**src/rtl/ambient_light_filter.sv**
```systemverilog
// Day/night level conditioner for ambient-light ADC samples: threshold hysteresis plus consecutive-sample debounce.
// Optional AMBIENT_AVG_EN macro compares a 4-sample running average instead of the raw sample.
module ambient_light_filter #(
    parameter int unsigned ADC_W      = 10,
    parameter int unsigned DARK_THR   = 300,
    parameter int unsigned BRIGHT_THR = 400,
    parameter int unsigned HOLD_CNT   = 8
) (
    input  logic             clk,
    input  logic             reset,
    input  logic             adc_valid,
    input  logic [ADC_W-1:0] adc_data,
    output logic             light_sensor,
    output logic             change_pulse,
    output logic [1:0]       state_dbg
);

    localparam int unsigned CNT_W = $clog2(HOLD_CNT + 1);

    typedef enum logic [1:0] {
        DAY      = 2'b00,
        TO_NIGHT = 2'b01,
        NIGHT    = 2'b10,
        TO_DAY   = 2'b11
    } state_t;

    state_t           state;
    state_t           state_nxt;
    logic [CNT_W-1:0] count;
    logic [CNT_W-1:0] count_nxt;
    logic [CNT_W-1:0] count_inc;
    logic             light_nxt;
    logic             pulse_nxt;
    logic [ADC_W-1:0] sample;
    logic             judge;
    logic             dark;
    logic             bright;
    logic             hit;

`ifdef AMBIENT_AVG_EN
    localparam int unsigned SUM_W = ADC_W + 2;

    logic [ADC_W-1:0] s0;
    logic [ADC_W-1:0] s1;
    logic [ADC_W-1:0] s2;
    logic [1:0]       fill;
    logic [SUM_W-1:0] sum;

    assign sum    = SUM_W'(s0) + SUM_W'(s1) + SUM_W'(s2) + SUM_W'(adc_data);
    assign sample = sum[SUM_W-1:2];
    // The first three valid samples only prime the history.
    assign judge  = adc_valid && (fill == 2'd3);

    always_ff @(posedge clk or posedge reset) begin
        if (reset) begin
            s0   <= '0;
            s1   <= '0;
            s2   <= '0;
            fill <= 2'd0;
        end else if (adc_valid) begin
            s2 <= s1;
            s1 <= s0;
            s0 <= adc_data;
            if (fill != 2'd3) begin
                fill <= fill + 2'd1;
            end
        end
    end
`else
    assign sample = adc_data;
    assign judge  = adc_valid;
`endif

    assign dark      = sample < ADC_W'(DARK_THR);
    assign bright    = sample > ADC_W'(BRIGHT_THR);
    assign count_inc = (count == CNT_W'(HOLD_CNT)) ? count : count + CNT_W'(1);
    assign hit       = (count_inc == CNT_W'(HOLD_CNT));

    always_ff @(posedge clk or posedge reset) begin
        if (reset) begin
            state        <= DAY;
            count        <= '0;
            light_sensor <= 1'b0;
            change_pulse <= 1'b0;
        end else begin
            state        <= state_nxt;
            count        <= count_nxt;
            light_sensor <= light_nxt;
            change_pulse <= pulse_nxt;
        end
    end

    assign state_dbg = state;

    // Settled states hold count at 0, so count_inc==1 there and HOLD_CNT==1 switches directly.
    always_comb begin
        state_nxt = state;
        count_nxt = count;
        light_nxt = light_sensor;
        pulse_nxt = 1'b0;
        if (judge) begin
            case (state)
                DAY, TO_NIGHT: begin
                    if (!dark) begin
                        state_nxt = DAY;
                        count_nxt = '0;
                    end else if (hit) begin
                        state_nxt = NIGHT;
                        count_nxt = '0;
                        light_nxt = 1'b1;
                        pulse_nxt = 1'b1;
                    end else begin
                        state_nxt = TO_NIGHT;
                        count_nxt = count_inc;
                    end
                end
                NIGHT, TO_DAY: begin
                    if (!bright) begin
                        state_nxt = NIGHT;
                        count_nxt = '0;
                    end else if (hit) begin
                        state_nxt = DAY;
                        count_nxt = '0;
                        light_nxt = 1'b0;
                        pulse_nxt = 1'b1;
                    end else begin
                        state_nxt = TO_DAY;
                        count_nxt = count_inc;
                    end
                end
                default: begin
                    state_nxt = DAY;
                    count_nxt = '0;
                end
            endcase
        end
    end

endmodule

```
**config.mk**
```make
export PLATFORM = asap7
export DESIGN_NAME = ambient_light_filter
export DESIGN_NICKNAME = d
export VERILOG_FILES = /design/src/rtl/ambient_light_filter.sv
export SDC_FILE = /design/constraint.sdc
export NUM_CORES = 1
export LEC_CHECK = 0
export ABC_AREA = 1
export ABC_CLOCK_PERIOD_IN_PS = 210
export BUFFER_PORTS_ARGS = -buffer_cell BUFx2_ASAP7_75t_R
export CAP_MARGIN = 20
export CORE_MARGIN = 3
export CORE_UTILIZATION = 30
export CORNER = BC
export CTS_CLUSTER_DIAMETER = 25
export DETAILED_ROUTE_END_ITERATION = 8
export HOLD_SLACK_MARGIN = 3.0
export PLACE_DENSITY = 0.56
export SLEW_MARGIN = 5
export SYNTH_ARGS = -nofsm -noshare
export SYNTH_HDL_FRONTEND = slang
export SYNTH_SLANG_ARGS = --single-unit
```
**constraint.sdc**
```tcl
# times in ps, capacitances in fF
create_clock -name clk -period 210 [get_ports clk]
set_input_delay 10.5 -clock clk [delete_from_list [all_inputs] [get_ports clk]]
set_output_delay 10.5 -clock clk [all_outputs]
set_load 2 [all_outputs]
```
==> summary.txt <==
Die W: 11.44 um
Num CTS Buffers: 3
Violation count after the first detailed-route iteration: 0
Starting Density: 32.00%
Sink Count: 8
Hold Slack: 4.201 ps
Commonest non-fill, non-tap cell in the layout: BUFx2
Largest fanout on the critical path: 4
Slew HR: 84.17%
Worst Tran Pin Value: 50.67 ps
Lkg Pwr: 5.315 nW
Mapped Cells: 68
Clock Tree Buf Depth: 2
Min Tclk post-route: 163.7 ps
Worst IR Drop VDD: 6.185 mV
M4 WL: 16 um
CTS tree: done
Slew Limit Fails: 0
Required time worst endpoint: 224 ps
Max Freq: 6108 MHz
Area grow syn2layout: 31.57%
DR WL/cell: 1.271 um
Drt pass-1 iters: 1
M2 WL: 61 um
Yosys cell types: 18
Setup WS post-layout: 46.28 ps
Post-DRT Antenna Nets: 0
DRC Markers: 0
Worst slack at placement: 48.87 ps
Reg2reg path depth: 7
YS warnings: 1
Worst skew pair latency: 28 ps
Post-synth top area share: 34.21%
RSZ-0062 raised after global routing: false
Period utilisation layout: 77.96%
Port Buffer Count: 16
Nets: 110
CP Capture Type: flop
Worst hold path class: in2async
CP arrival: 177 ps
First-pass GRT wire length: 272 um
Floorplan core area: 27.70 um2
Total GRT Usage: 1.709%
Reg clk slew, reported paths: 12 ps
Layout cell share with drive strength beyond 1: 38.95%
Max-cap violations: 0
Setup TNS: 0 ps
Pwr dens: 14360 mW/mm2
Final Hold Viols: 0
Ranking of synthesized cells by area: DFFASRHQNx1, AOI21x1, NOR2x2
Register bit total from synthesis: 8
H-tree lvl count: 1
Crit Path Category: reg2reg
FP Rows: 19
Vias post-DR: 603
Final setup vio count: 0
Type of origin of the critical path: flop
Post-Route Skew: 1.415 ps
# IOs: 17
Syn avg cell area: 0.1304 um2
Ant. Diodes: 0
Largest net degree at the start of global routing: 9
Synth area leader: DFFASRHQNx1
M3 routed WL: 63 um
Register area share after synthesis: 34.21%
Remaining global-route overflow: 0
Hpwl dp: 154.9 um
Util after Layout: 42.11%
Number of global-route vias before repair: 610
Die Y: 11.44 um
Vias per cell: 4.534
Routability cong.: 0.4434
Netlist Area Pre-Place: 8.865 um2
Most frequent cells in the layout: BUFx2, INVx1, AOI21x1, DFFASRHQNx1, TIEHIx1
Die ar.: 130.8 um2
Final Total Pwr: 0.0001674 W
Routed wire length: 169 um
Clock Tree Root: BUFx2
Status: completed
[per-stage QoR]
step / cell area [um2] / std cells
6_report: 11.66 / 133
5_1_grt: 11.66 / 133
4_1_cts: 11.66 / 133
3_5_place_dp: 11.30 / 128
3_3_place_gp: 11.30 / 128
2_1_floorplan: 9.171 / 75
[synth_stat cells, drive strengths merged]
cell	number
AO21	1
AND2	1
BUF	1
INV	17
OAI21	6
AND3	1
AOI21	8
NAND2	8
NOR2	10
DFFASRHQN	8
NAND3	1
TIEHI	1
OR3	2
OAI22	3
[path summary, 6_finish.rpt]
check / startpoint / endpoint / slack (ps)
min reg2reg: state_dbg[0]$_DFFE_PP0P_ / state_dbg[0]$_DFFE_PP0P_ / 39
max reg2reg: count[0]$_DFFE_PP0P_ / state_dbg[1]$_DFFE_PP0P_ / 46
max in group asynchronous: reset / count[3]$_DFFE_PP0P_ / 195
max: count[0]$_DFFE_PP0P_ / state_dbg[1]$_DFFE_PP0P_ / 46
min: reset / count[1]$_DFFE_PP0P_ / 4
min in group clk: adc_valid / count[0]$_DFFE_PP0P_ / 13
[where the power goes]
| part | internal [W] | switching (W) |
|---|---|---|
| clock | 0.0000191 | 0.0000195 |
| combinational | 0.0000275 | 0.0000379 |
| sequential | 0.0000523 | 0.0000111 |
[state kept, by name, summed over array words and instances, names as in the netlist]
signal / count
state_dbg: 2
light_sensor: 1
change_pulse: 1
count: 4
[routing by layer]
| metal | global-route usage [%] | up-vias | share of wire, % |
|---|---|---|---|
| M2 | 2.958 | 308 | 36 |
| M7 | 0 | - | 0 |
| M3 | 2.474 | 26 | 37 |
| M1 | - | 256 | - |
| M5 | 2.309 | 0 | 17 |
| M4 | 0.9515 | 13 | 9.5 |
| M6 | 0 | 0 | 0 |
[cell families (layout without fill, tap and decap cells)]
family | after synthesis | count (layout) | synth area share (%)
buf+inv | 18 | 38 | 11.02
other cells | 1 | 8 | 0.4934
flops | 8 | 8 | 34.21
simple gates | 23 | 23 | 29.93
compound gates | 18 | 18 | 24.34
[final cells by class]
cell class	instances	area (um2)
Clock buffer	3	0.2187
Fill cell	160	16.04
Inverter	17	0.8311
Multi-Input combinational cell	41	4.811
Sequential cell	8	3.033
Tap cell	38	1.108
Tie cell	8	0.3499
Timing Repair Buffer	18	1.312
[critical path, cell delays in order, from the launching register on]
cell and delay [ps]:
DFFASRHQNx1 55, NOR2x2 19, NAND2x2 16, NOR2x2 10
NOR2x2 11, NOR2x2 11, AO21x1 18, NAND2x1 8
[repair_timing]
action / CTS / global route
endpoints found under the hold margin: 13 / 0
hold buffers: 2 / 0
gates resized for setup: 0 / 0
setup buffers: 0 / 0
Note: power is estimated with default switching activity, not from simulation.
